[src/rtl/types_pkg.sv]
// Shared types for the issue stage: decoded op format, issue bus and the
// opcode-to-functional-unit mapping.
package types;

  localparam int FU_CNT  = 3;
  localparam int REG_CNT = 32;

  localparam logic [6:0] OPC_OP     = 7'b0110011;
  localparam logic [6:0] OPC_OP_IMM = 7'b0010011;
  localparam logic [6:0] OPC_BRANCH = 7'b1100011;
  localparam logic [6:0] OPC_LOAD   = 7'b0000011;
  localparam logic [6:0] OPC_STORE  = 7'b0100011;

  typedef enum logic [1:0] {
    FU_ALU = 2'd0,
    FU_BU  = 2'd1,
    FU_LSU = 2'd2
  } e_functional_unit;

  typedef struct packed {
    logic [6:0]  opcode;
    logic [4:0]  rd;
    logic [4:0]  rs1;
    logic [4:0]  rs2;
    logic        has_rd;
    logic        has_rs1;
    logic        has_rs2;
    logic [31:0] imm;
  } operation_specification;

  typedef struct packed {
    logic                   valid;
    e_functional_unit       rs_id;
    operation_specification op;
  } issue_bus;

  // Unknown opcodes fall through to the ALU so the queue never wedges.
  function automatic e_functional_unit opcode_to_fu(input bit [6:0] opcode);
    case (opcode)
      OPC_BRANCH:          return FU_BU;
      OPC_LOAD, OPC_STORE: return FU_LSU;
      default:             return FU_ALU;
    endcase
  endfunction

endpackage

[src/rtl/issue_fifo.sv]
// Synchronous FIFO of decoded ops with a combinational head view so the
// head can be evaluated in the cycle after it is written.
module issue_fifo
  import types::*;
#(
  parameter int DEPTH = 4,
  localparam int AW = $clog2(DEPTH),
  localparam int CW = AW + 1
) (
  input  logic                   clk,
  input  logic                   rst_n,
  input  logic                   flush,
  input  logic                   wr_en,
  input  operation_specification wr_data,
  input  logic                   rd_en,
  output operation_specification rd_data,
  output logic                   full,
  output logic                   empty,
  output logic [CW-1:0]          count
);

  operation_specification mem [DEPTH];

  logic [AW-1:0] wr_ptr_q, wr_ptr_d;
  logic [AW-1:0] rd_ptr_q, rd_ptr_d;
  logic [CW-1:0] count_q, count_d;
  logic          wr_fire, rd_fire;

  assign full    = (count_q == CW'(DEPTH));
  assign empty   = (count_q == '0);
  assign count   = count_q;
  assign rd_data = mem[rd_ptr_q];

  // Flush wins over both ports; the pointers wrap naturally at DEPTH.
  assign wr_fire = wr_en && !full && !flush;
  assign rd_fire = rd_en && !empty && !flush;

  always_comb begin
    wr_ptr_d = wr_ptr_q;
    rd_ptr_d = rd_ptr_q;
    count_d  = count_q;
    if (flush) begin
      wr_ptr_d = '0;
      rd_ptr_d = '0;
      count_d  = '0;
    end else begin
      if (wr_fire) wr_ptr_d = wr_ptr_q + AW'(1);
      if (rd_fire) rd_ptr_d = rd_ptr_q + AW'(1);
      count_d = count_q + CW'(wr_fire) - CW'(rd_fire);
    end
  end

  always_ff @(posedge clk or negedge rst_n) begin
    if (!rst_n) begin
      wr_ptr_q <= '0;
      rd_ptr_q <= '0;
      count_q  <= '0;
    end else begin
      wr_ptr_q <= wr_ptr_d;
      rd_ptr_q <= rd_ptr_d;
      count_q  <= count_d;
    end
  end

  always_ff @(posedge clk) begin
    if (wr_fire) mem[wr_ptr_q] <= wr_data;
  end

endmodule

[src/rtl/issue_unit.sv]
// In-order issue stage: op queue, pending-destination scoreboard, hazard
// checks and a registered issue bus towards the reservation stations.
module issue_unit
  import types::*;
#(
  parameter int DEPTH   = 4,
  parameter int REG_CNT = types::REG_CNT,
  parameter int RS_CNT  = types::FU_CNT
) (
  input  logic                     clk,
  input  logic                     rst_n,
  input  logic                     dec_valid,
  output logic                     dec_ready,
  input  operation_specification   dec_op,
  input  logic [RS_CNT-1:0]        rs_busy,
  input  logic                     wb_valid,
  input  logic [4:0]               wb_rd,
  input  logic                     flush,
  output issue_bus                 issue,
  output logic [$clog2(DEPTH):0]   queue_count
);

  operation_specification head_op;
  logic                   fifo_full, fifo_empty;
  logic                   can_issue;
  logic                   src_ok, waw_ok;
  e_functional_unit       head_fu;

  logic [REG_CNT-1:0] scoreboard_q, scoreboard_d;
  issue_bus           issue_q, issue_d;

  issue_fifo #(.DEPTH(DEPTH)) u_fifo (
    .clk     (clk),
    .rst_n   (rst_n),
    .flush   (flush),
    .wr_en   (dec_valid),
    .wr_data (dec_op),
    .rd_en   (can_issue),
    .rd_data (head_op),
    .full    (fifo_full),
    .empty   (fifo_empty),
    .count   (queue_count)
  );

  assign dec_ready = !fifo_full;
  assign issue     = issue_q;
  assign head_fu   = opcode_to_fu(head_op.opcode);

  // A register is usable if it is x0, not pending, or written back this cycle.
  function automatic logic reg_free(input logic [4:0] r,
                                    input logic [REG_CNT-1:0] sb,
                                    input logic wbv,
                                    input logic [4:0] wbr);
    return (r == 5'd0) || !sb[r] || (wbv && (wbr == r));
  endfunction

  always_comb begin
    src_ok = (!head_op.has_rs1 || reg_free(head_op.rs1, scoreboard_q, wb_valid, wb_rd)) &&
             (!head_op.has_rs2 || reg_free(head_op.rs2, scoreboard_q, wb_valid, wb_rd));
    waw_ok = !head_op.has_rd || reg_free(head_op.rd, scoreboard_q, wb_valid, wb_rd);
    can_issue = !fifo_empty && src_ok && waw_ok && !rs_busy[head_fu] && !flush;
  end

  // Set after clear so a new producer of the same register wins.
  always_comb begin
    scoreboard_d = scoreboard_q;
    if (flush) begin
      scoreboard_d = '0;
    end else begin
      if (wb_valid && (wb_rd != 5'd0)) scoreboard_d[wb_rd] = 1'b0;
      if (can_issue && head_op.has_rd && (head_op.rd != 5'd0)) scoreboard_d[head_op.rd] = 1'b1;
    end
    scoreboard_d[0] = 1'b0;
  end

  always_comb begin
    issue_d       = issue_q;
    issue_d.valid = 1'b0;
    if (can_issue) begin
      issue_d.valid = 1'b1;
      issue_d.rs_id = head_fu;
      issue_d.op    = head_op;
    end
  end

  always_ff @(posedge clk or negedge rst_n) begin
    if (!rst_n) begin
      scoreboard_q <= '0;
      issue_q      <= '0;
    end else begin
      scoreboard_q <= scoreboard_d;
      issue_q      <= issue_d;
    end
  end

endmodule

[config.mk]
export PLATFORM = ihp-sg13g2
export DESIGN_NAME = issue_unit
export DESIGN_NICKNAME = d
export VERILOG_FILES = /design/src/rtl/types_pkg.sv /design/src/rtl/issue_fifo.sv /design/src/rtl/issue_unit.sv
export SDC_FILE = /design/constraint.sdc
export NUM_CORES = 1
export LEC_CHECK = 0
export ABC_AREA = 0
export BUFFER_PORTS_ARGS = -buffer_cell sg13g2_buf_4
export CAP_MARGIN = 15
export CELL_PAD_IN_SITES_DETAIL_PLACEMENT = 0
export CELL_PAD_IN_SITES_GLOBAL_PLACEMENT = 2
export CORE_ASPECT_RATIO = 1.1
export CORE_MARGIN = 18
export CORE_UTILIZATION = 41
export CTS_BUF_LIST = sg13g2_buf_16
export CTS_CLUSTER_DIAMETER = 100
export DETAILED_ROUTE_END_ITERATION = 10
export GPL_ROUTABILITY_DRIVEN = 0
export GPL_TIMING_DRIVEN = 0
export PLACE_DENSITY_LB_ADDON = 0.1
export SLEW_MARGIN = 20
export SYNTH_ARGS = -nofsm -noshare
export SYNTH_HDL_FRONTEND = slang
export SYNTH_SLANG_ARGS = --single-unit
[constraint.sdc]
create_clock -name clk -period 2 [get_ports clk]
set_clock_uncertainty 0.15 [all_clocks]
set_input_delay 0.2 -clock clk [delete_from_list [all_inputs] [get_ports clk]]
set_output_delay 0.2 -clock clk [all_outputs]
set_load 0.02 [all_outputs]
==> reports/qor.txt, run 1 <==
Multi-input gate area: 10,830 µm²
Layout cell share with drive strength beyond 1: 18.83%
Setup CP Type: flop to flop
Outcome: complete, but fails checks
Post-Syn Area per Cell: 26.55 µm²
Critical path fanouts, max: 8
Residual DRC: 0
Sink Count: 326
DP HPWL: 44.50 mm
# Taps: 0
# rows: 71
Final worst setup slack: -0.6165 ns
Most common flop cell mapped by yosys: dfrbpq_1
FF-to-FF path depth: 16
Initial antenna violation count: 0
Slew @ Worst Pin: 0.4985 ns
First-pass GRT wire length: 86.82 mm
CTS tree: built
Top cells by count, synth: dfrbpq_1, mux2_1, mux4_1
Power Total: 23.13 mW
Starting DRT DRC Count: 375
Vias in the first global route: 10,810
Max_cap viols: 0
Startpoint types: flop
Pins over their fanout limit: 0
Hold Path Depth: 4
Via count: 9,808
Sequential-to-total area share from yosys stat: 57.85%
Reg2Reg Setup Slack: -0.62 ns
Core area: 66,210 µm²
Pwr dens: 632.0 nW/µm²
Filler cells: 3,337
Die X: 283.4 µm
Post-route ant nets: 0
Ports: 134
Synth area leaders: dfrbpq_1, mux2_1, mux4_1
Layout Area Growth over Synthesis: 32.57%
PortBufs: 126
Min-delay worst type: input pin to flop
CTS Buf Count: 50
Leak Pwr: 2166 nW
Final hold vios: 0
CP required: 2.01 ns
H-tree levels: 3
Max clock buf depth: 3
Post-Synthesis Cells: 1,040
Yosys top cell area share: 57.85%
Gr ovfl total: 0
Hold EP: u_fifo.count[2]$_DFF_PN0_
Worst vdd ir: 10,930 µV
Period minus WS final: 2.617 ns
Count of pins over their slew limit: 0
HP Start: dec_valid
Final Net Count: 1,684
Worst R2R End: issue[58]$_DFFE_PN0P_
CP endpoint kind: flop
Place WS: -2.369 ns
CP arrival: 2.62 ns
Crit share post-route: 130.8%
Violated checks: setup timing
Yosys cell types: 34
Ant. Diodes: 0
Starting Density: 41.69%
Pre-antenna DRT Iters: 4
Reg2reg start: u_fifo.rd_ptr_q[0]$_DFFE_PN0P_
Number of vias per cell: 6.054
Largest net degree at the start of global routing: 9
Most frequent cell after synthesis: dfrbpq_1
Seq cells post-synth: 326
Unrepaired setup endpoints after global routing: yes
Worst-path clk slew: 0.03 ns
Fmax: 382.2 MHz
Setup violators final: 96
WL final: 60.10 mm
Synth area leader: dfrbpq_1
Slew HR: 80.12%
Root buffer cell: buf_16
Total track usage: 8.967%
Clock Latency Late Sink: 0.28 ns
Hold Slack: 0.08016 ns
YS warnings: 1
Die area: 87,340 µm²
Die H: 308.2 µm
Reg area: 15,980 µm²
WL/cell: 37.10 µm
Synthesized area: 27,610 µm²
==> per-layer routing <==
layer / global-route usage (%) / wire length [µm]
Metal2: 21.97 / 32090
Metal4: 0 / 648
Metal3: 14.68 / 27340
Metal5: 0 / 15
==> sequential cells by signal, indices dropped and copies added, names as in the netlist <==
register / flops
u_fifo.count: 3
scoreboard_q: 31
u_fifo.mem: 228
u_fifo.rd_ptr_q: 2
u_fifo.wr_ptr_q: 2
issue: 60
==> worst max-delay path, stage by stage, from the launching register on <==
cell and delay [ns]:
dfrbpq_2 0.18, buf_8 0.09, mux4_1 0.24, buf_8 0.10, buf_4 0.15, mux2_1 0.18, mux4_1 0.21, mux2_1 0.14
mux2_1 0.13, a221oi_1 0.19, buf_2 0.15, nand2_2 0.08, buf_4 0.10, buf_4 0.10, buf_4 0.10, buf_8 0.10
a21o_1 0.12
==> kinds of logic after synthesis <==
group	synth area share (%)
compound gates	2.773
other cells	0.02629
buf+inv	3.247
xor+xnor	1.104
mux	30.26
flops	57.85
simple gates	4.738
==> per-stage QoR <==
stage                     instances  util, %  TNS (ns)  cell area, µm²
after global routing           1620    55.27    -61.55           36600
after CTS                      1612    55.03    -54.50           36440
after detailed placement       1468    47.85   -233.50           31680
final                          1620    55.27    -53.66           36600
after global placement         1393    47.03    -91.72           31140
after floorplan                1267        -    -5.626           29310
==> cell type report <==
type / instances / share of cell area [%]
flip-flops and latches: 326 / 43.65
multi-input cells: 616 / 29.60
repair buffers: 302 / 12.12
clock buffers: 57 / 7.064
tie cells: 228 / 4.521
plain buffers: 81 / 2.895
inverters: 9 / 0.1388
clock inverters: 1 / 0.01983
==> cells in the final DEF (no fill, tap or decap), drive strengths merged, types with 2 or more instances in the layout <==
master,instances
or3,2
buf,383
nor3,4
or4,11
nor4,7
mux4,75
a21o,3
xnor2,6
inv,10
nor2b,34
nand4,6
dlygate4sd3,57
nand2,19
tiehi,228
dfrbpq,326
xor2,15
o21ai,61
mux2,303
nand2b,12
nor2,12
a21oi,14
nand3,11
nand3b,6
and2,5
or2,4
a22oi,3
==> how the worst max path moves through the flow <==
stage | to | startpoint | cells past startpoint
floorplan | u_fifo.count[1]$_DFF_PN0_ | u_fifo.rd_ptr_q[0]$_DFFE_PN0P_ | 13
global placement | issue[34]$_DFFE_PN0P_ | u_fifo.rd_ptr_q[0]$_DFFE_PN0P_ | 14
detailed placement | issue[33]$_DFFE_PN0P_ | u_fifo.rd_ptr_q[0]$_DFFE_PN0P_ | 20
CTS | issue[58]$_DFFE_PN0P_ | u_fifo.rd_ptr_q[0]$_DFFE_PN0P_ | 18
global route | issue[29]$_DFFE_PN0P_ | u_fifo.rd_ptr_q[0]$_DFFE_PN0P_ | 19
finish | issue[58]$_DFFE_PN0P_ | u_fifo.rd_ptr_q[0]$_DFFE_PN0P_ | 16
==> power by group <==
part | total [mW] | switching [mW] | internal [mW]
Sequential | 12.2 | 0.696 | 11.5
Combinational | 4.78 | 1.85 | 2.93
Clock | 6.19 | 2.05 | 4.14
==> repair_timing <==
item                                   4_1_cts  5_1_grt
endpoints found under the hold margin      228        0
hold buffers                                57        0
setup endpoints to repair                  257      220
resized for setup                          153       17
pin swaps                                   11        8
setup buffers                               34       10
(Power assumes the default switching activity.)
==> inputs of run 2 (changes only) <==
==> constraint.sdc (replaced) <==
create_clock -name clk -period 2.4 [get_ports clk]
set_clock_uncertainty 0.15 [all_clocks]
set_input_delay 0.24 -clock clk [delete_from_list [all_inputs] [get_ports clk]]
set_output_delay 0.24 -clock clk [all_outputs]
set_load 0.02 [all_outputs]
==> reports/qor.txt, run 2 (same netlist as run 1, synthesis figures left out) <==
Sink Count: 326
Critical path fanouts, max: 7
Max clock buf depth: 3
Layout cell share with drive strength beyond 1: 17.85%
Slew HR: 80.79%
Min-delay worst type: input pin to flop
Vias in the first global route: 10,940
Leak Pwr: 2169 nW
DP HPWL: 43.96 mm
Psw: 3.811 mW
Sw Ratio: 19.78%
Hold Slack: 0.1392 ns
Starting Density: 41.69%
# Taps: 0
Total track usage: 9.084%
Clock Latency Late Sink: 0.28 ns
Power Total: 19.27 mW
First-pass GRT wire length: 88.38 mm
CP required: 2.39 ns
Violated checks: setup timing
Final hold vios: 0
Setup CP Type: flop to flop
Setup_tns: -18.48 ns
Sequential Power Share: 52.6%
Die area: 87,340 µm²
WL/cell: 37.23 µm
Ant. Diodes: 0
Max reg flops: 228
Multi-input gate area: 10,840 µm²
Startpoint types: flop
Int Power: 15.45 mW
Pins over their fanout limit: 0
Count of pins over their slew limit: 0
Setup violators final: 96
Filler cells: 3,327
Core area: 66,210 µm²
Fmax: 378.8 MHz
Period minus WS final: 2.640 ns
Most common cell after layout, fill and taps aside: dfrbpq_1
Residual DRC: 0
Number of vias per cell: 6.043
Unrepaired setup endpoints after global routing: yes
# rows: 71
Pwr dens: 527.0 nW/µm²
Worst vdd ir: 6531 µV
Post-route ant nets: 0
CTS tree: built
Final worst setup slack: -0.2399 ns
Clk pwr share: 26.8%
Max_cap viols: 0
PortBufs: 126
Die H: 308.2 µm
Slew @ Worst Pin: 0.4817 ns
Root buffer cell: buf_16
H-tree levels: 3
Gr ovfl total: 0
Via count: 9,747
Ports: 134
WL final: 60.05 mm
Reg area: 15,970 µm²
Starting DRT DRC Count: 431
Largest reg by FF count: u_fifo.mem
Worst-path clk slew: 0.03 ns
Final instance area: 36,560 µm²
Pre-antenna DRT Iters: 4
Initial antenna violation count: 0
Layout Area Growth over Synthesis: 32.43%
CP endpoint kind: flop
Final Net Count: 1,676
Comb pwr share: 20.6%
CTS Buf Count: 50
Largest net degree at the start of global routing: 9
Placed Instance Area: 31,630 µm²
Outcome: complete, but fails checks
Crit share post-route: 110.0%
Most frequent cells in the layout: dfrbpq_1, mux2_1, tiehi
CP arrival: 2.63 ns
Die X: 283.4 µm
[run 2: cell types whose count changed in the layout (fill, tap and decap cells not counted), moves of 3 or more]
cell,delta
buf_4,-19
buf_2,+3
buf_16,+5
buf_1,+6
buf_8,-3
[run 2: cell type report]
type	count	area share, %
tie cells	228	4.526
inverters	9	0.1390
clock buffers	57	7.072
multi-input cells	616	29.65
plain buffers	85	3.082
repair buffers	290	11.81
flip-flops and latches	326	43.69
clock inverters	2	0.02978
[run 2: path summary, 6_finish.rpt]
kind	from	slack [ns]	cells past startpoint	end
setup / recovery	u_fifo.rd_ptr_q[0]$_DFFE_PN0P_	-0.24	16	scoreboard_q[25]$_DFF_PN0_
min in group asynchronous	rst_n	0.27	2	issue[56]$_DFFE_PN0P_
hold reg to reg	issue[46]$_DFFE_PN0P_	0.14	2	issue[46]$_DFFE_PN0P_
max in group asynchronous	rst_n	1.15	4	issue[28]$_DFFE_PN0P_
setup reg to reg	u_fifo.rd_ptr_q[0]$_DFFE_PN0P_	-0.24	16	scoreboard_q[25]$_DFF_PN0_
hold / removal	dec_valid	0.14	4	u_fifo.count[2]$_DFF_PN0_
[run 2: timing repair]
item | 4_1_cts | 5_1_grt
endpoints found under the setup margin | 168 | 192
resized for setup | 121 | 30
setup buffers | 29 | 3
hold buffers | 57 | 0
pin swaps | 10 | 7
hold endpoints to repair | 217 | 0
[run 2: through the flow]
step / cells / setup WS, ns / utilization [%]
3_3_place_gp: 1393 / -0.3214 / 46.94
6_report: 1613 / -0.2399 / 55.21
3_5_place_dp: 1468 / -1.873 / 47.77
2_1_floorplan: 1267 / 0.1995 / -
5_1_grt: 1613 / -0.3325 / 55.21
4_1_cts: 1610 / -0.1988 / 54.83
[run 2: power by group through the flow]
stage	Clock (mW)	Sequential (mW)	Combinational [mW]
global placement	0	10.2	3.48
CTS	5.22	10.2	3.96
global route	5.42	10.3	4.25
floorplan	0	10.2	2.09
finish	5.17	10.1	3.97
detailed placement	0	10.2	3.58
[run 2: worst max-delay path, cell delays in order (launching register included)]
cell      delay [ns]
dfrbpq_2        0.18
buf_8           0.09
buf_16          0.08
buf_16          0.07
mux4_1          0.26
buf_8           0.12
mux4_1          0.22
nand3b_1        0.08
nand4_1         0.14
or4_1           0.19
a221oi_1        0.18
buf_2           0.15
buf_1           0.09
buf_8           0.08
nand4_1         0.12
buf_4           0.15
o21ai_1         0.11
[run 2: per-layer routing]
layer | vias up | GRT usage (%) | wire [µm]
Metal3 | 122 | 14.62 | 26900
Metal2 | 4540 | 22.51 | 31960
Metal5 | - | 0 | 0
Metal4 | 0 | 0.06478 | 1195
Metal1 | 5085 | - | -
==> inputs of run 3 (changes only) <==
--- a/config.mk
+++ b/config.mk
@@ -23,3 +23,4 @@
 export SYNTH_ARGS = -nofsm -noshare
 export SYNTH_HDL_FRONTEND = slang
 export SYNTH_SLANG_ARGS = --single-unit
+export TNS_END_PERCENT = 10
==> reports/qor.txt, run 3 (same netlist as run 1, synthesis figures left out) <==
Outcome: complete, but fails checks
Crit path max-delay cell type: mux4_1
Largest reg by FF count: u_fifo.mem
Root buffer cell: buf_16
Final worst setup slack: -0.2176 ns
Pwr dens: 528.1 nW/µm²
Starting Density: 41.69%
Clock Latency Late Sink: 0.28 ns
# Taps: 0
Slew @ Worst Pin: 0.4808 ns
Most common cell after layout, fill and taps aside: dfrbpq_1
First-pass GRT wire length: 88.32 mm
Crit share post-route: 109.1%
Unrepaired setup endpoints after global routing: yes
Ports: 134
Max incr delay on CP: 0.26 ns
Die area: 87,340 µm²
Count of pins over their slew limit: 0
CTS tree: built
Period minus WS final: 2.618 ns
Max_cap viols: 0
Ant. Diodes: 0
Max reg flops: 228
Total track usage: 9.076%
# rows: 71
Final Net Count: 1,675
Max clock buf depth: 3
Fmax: 382.0 MHz
Slew HR: 80.82%
WL/cell: 37.17 µm
DP HPWL: 43.96 mm
Post-route ant nets: 0
Residual DRC: 0
Setup violators final: 96
Vias in the first global route: 10,930
Most frequent cells in the layout: dfrbpq_1, mux2_1, tiehi
Leak Pwr: 2173 nW
Setup CP Type: flop to flop
Gr ovfl total: 0
Setup_tns: -16.95 ns
Core area: 66,210 µm²
Worst vdd ir: 16,040 µV
PortBufs: 126
Number of cells after detailed placement: 1,468
Initial antenna violation count: 0
Layout cell share with drive strength beyond 1: 17.68%
Sink Count: 326
Layout Area Growth over Synthesis: 31.97%
Crit-path most repeated cell: buf_16
Starting DRT DRC Count: 409
Worst-path clk slew: 0.03 ns
Final hold vios: 0
Largest net degree at the start of global routing: 9
CP required: 2.40 ns
Number of vias per cell: 6.032
Via count: 9,724
Die X: 283.4 µm
Pins over their fanout limit: 0
H-tree levels: 3
Critical path fanouts, max: 8
Min-delay worst type: input pin to flop
Reg2Reg Setup Slack: -0.22 ns
Violated checks: setup timing
WL final: 59.92 mm
CP arrival: 2.62 ns
CP endpoint kind: flop
CTS Buf Count: 50
Final Non-Filler Cells: 1,612
Crit-path cells: buf_8 -> buf_16 -> buf_16 -> mux4_1 -> buf_8 -> mux4_1 -> nand3b_1 -> nand4_1 -> or4_1 -> a221oi_1 -> buf_2 -> nand2_2 -> buf_8 -> buf_16 -> buf_16 -> buf_16 -> xor2_1 -> nor2_1
Die H: 308.2 µm
Startpoint types: flop
Util after Layout: 55.03%
Pre-antenna DRT Iters: 4
[run 3: repair_timing]
item | CTS | global route
pin swaps | 10 | 6
setup buffers | 28 | 3
hold buffers | 57 | 0
gates cloned | 0 | 0
resized for setup | 116 | 26
endpoints found under the setup margin | 168 | 192
endpoints found under the hold margin | 217 | 0
[run 3: path summary, 6_finish.rpt]
kind / end / depth (start not counted) / from
max reg2reg: u_fifo.rd_ptr_q[0]$_DFFE_PN0P_ / 18 / u_fifo.rd_ptr_q[0]$_DFFE_PN0P_
min in group asynchronous: issue[56]$_DFFE_PN0P_ / 2 / rst_n
max in group asynchronous: issue[28]$_DFFE_PN0P_ / 4 / rst_n
min reg2reg: issue[46]$_DFFE_PN0P_ / 2 / issue[46]$_DFFE_PN0P_
min: u_fifo.count[2]$_DFF_PN0_ / 4 / dec_valid
max: u_fifo.rd_ptr_q[0]$_DFFE_PN0P_ / 18 / u_fifo.rd_ptr_q[0]$_DFFE_PN0P_
[run 3: cell type report]
class	instances	area (µm²)
Timing Repair Buffer	289	4202
Clock inverter	2	10.89
Clock buffer	57	2586
Tie cell	228	1655
Fill cell	3340	29780
Inverter	9	50.80
Buffer	85	1127
Multi-Input combinational cell	616	10830
Sequential cell	326	15970
[run 3: worst max-delay path, delay by kind of cell, from the launching register on]
family | cells | cell delay, ns
compound gates | 1 | 0.17
xor+xnor | 1 | 0.09
simple gates | 5 | 0.56
buf+inv | 9 | 0.86
mux | 2 | 0.48
flops | 1 | 0.18
[run 3: per-stage QoR]
stage	setup WS (ns)	hold slack, ns	power, mW	area (µm²)
final	-0.2176	0.1332	19.24	36440
after global routing	-0.3401	0.1134	19.92	36440
after CTS	-0.1988	0.09685	19.33	36250
after detailed placement	-1.873	0.1385	13.78	31630
after global placement	-0.3214	0.1303	13.67	31080
after floorplan	0.1995	0.1486	12.33	29260
[run 3: power by group]
group | switching [mW] | internal [mW]
Combinational | 1.51 | 2.43
Sequential | 0.580 | 9.55
Clock | 1.71 | 3.45
[run 3: routing by layer]
metal	up-vias	wire [µm]	GRT usage (%)
Metal5	-	0	0
Metal4	0	1081	0
Metal3	128	26760	14.62
Metal2	4509	32080	22.54
Metal1	5087	-	-
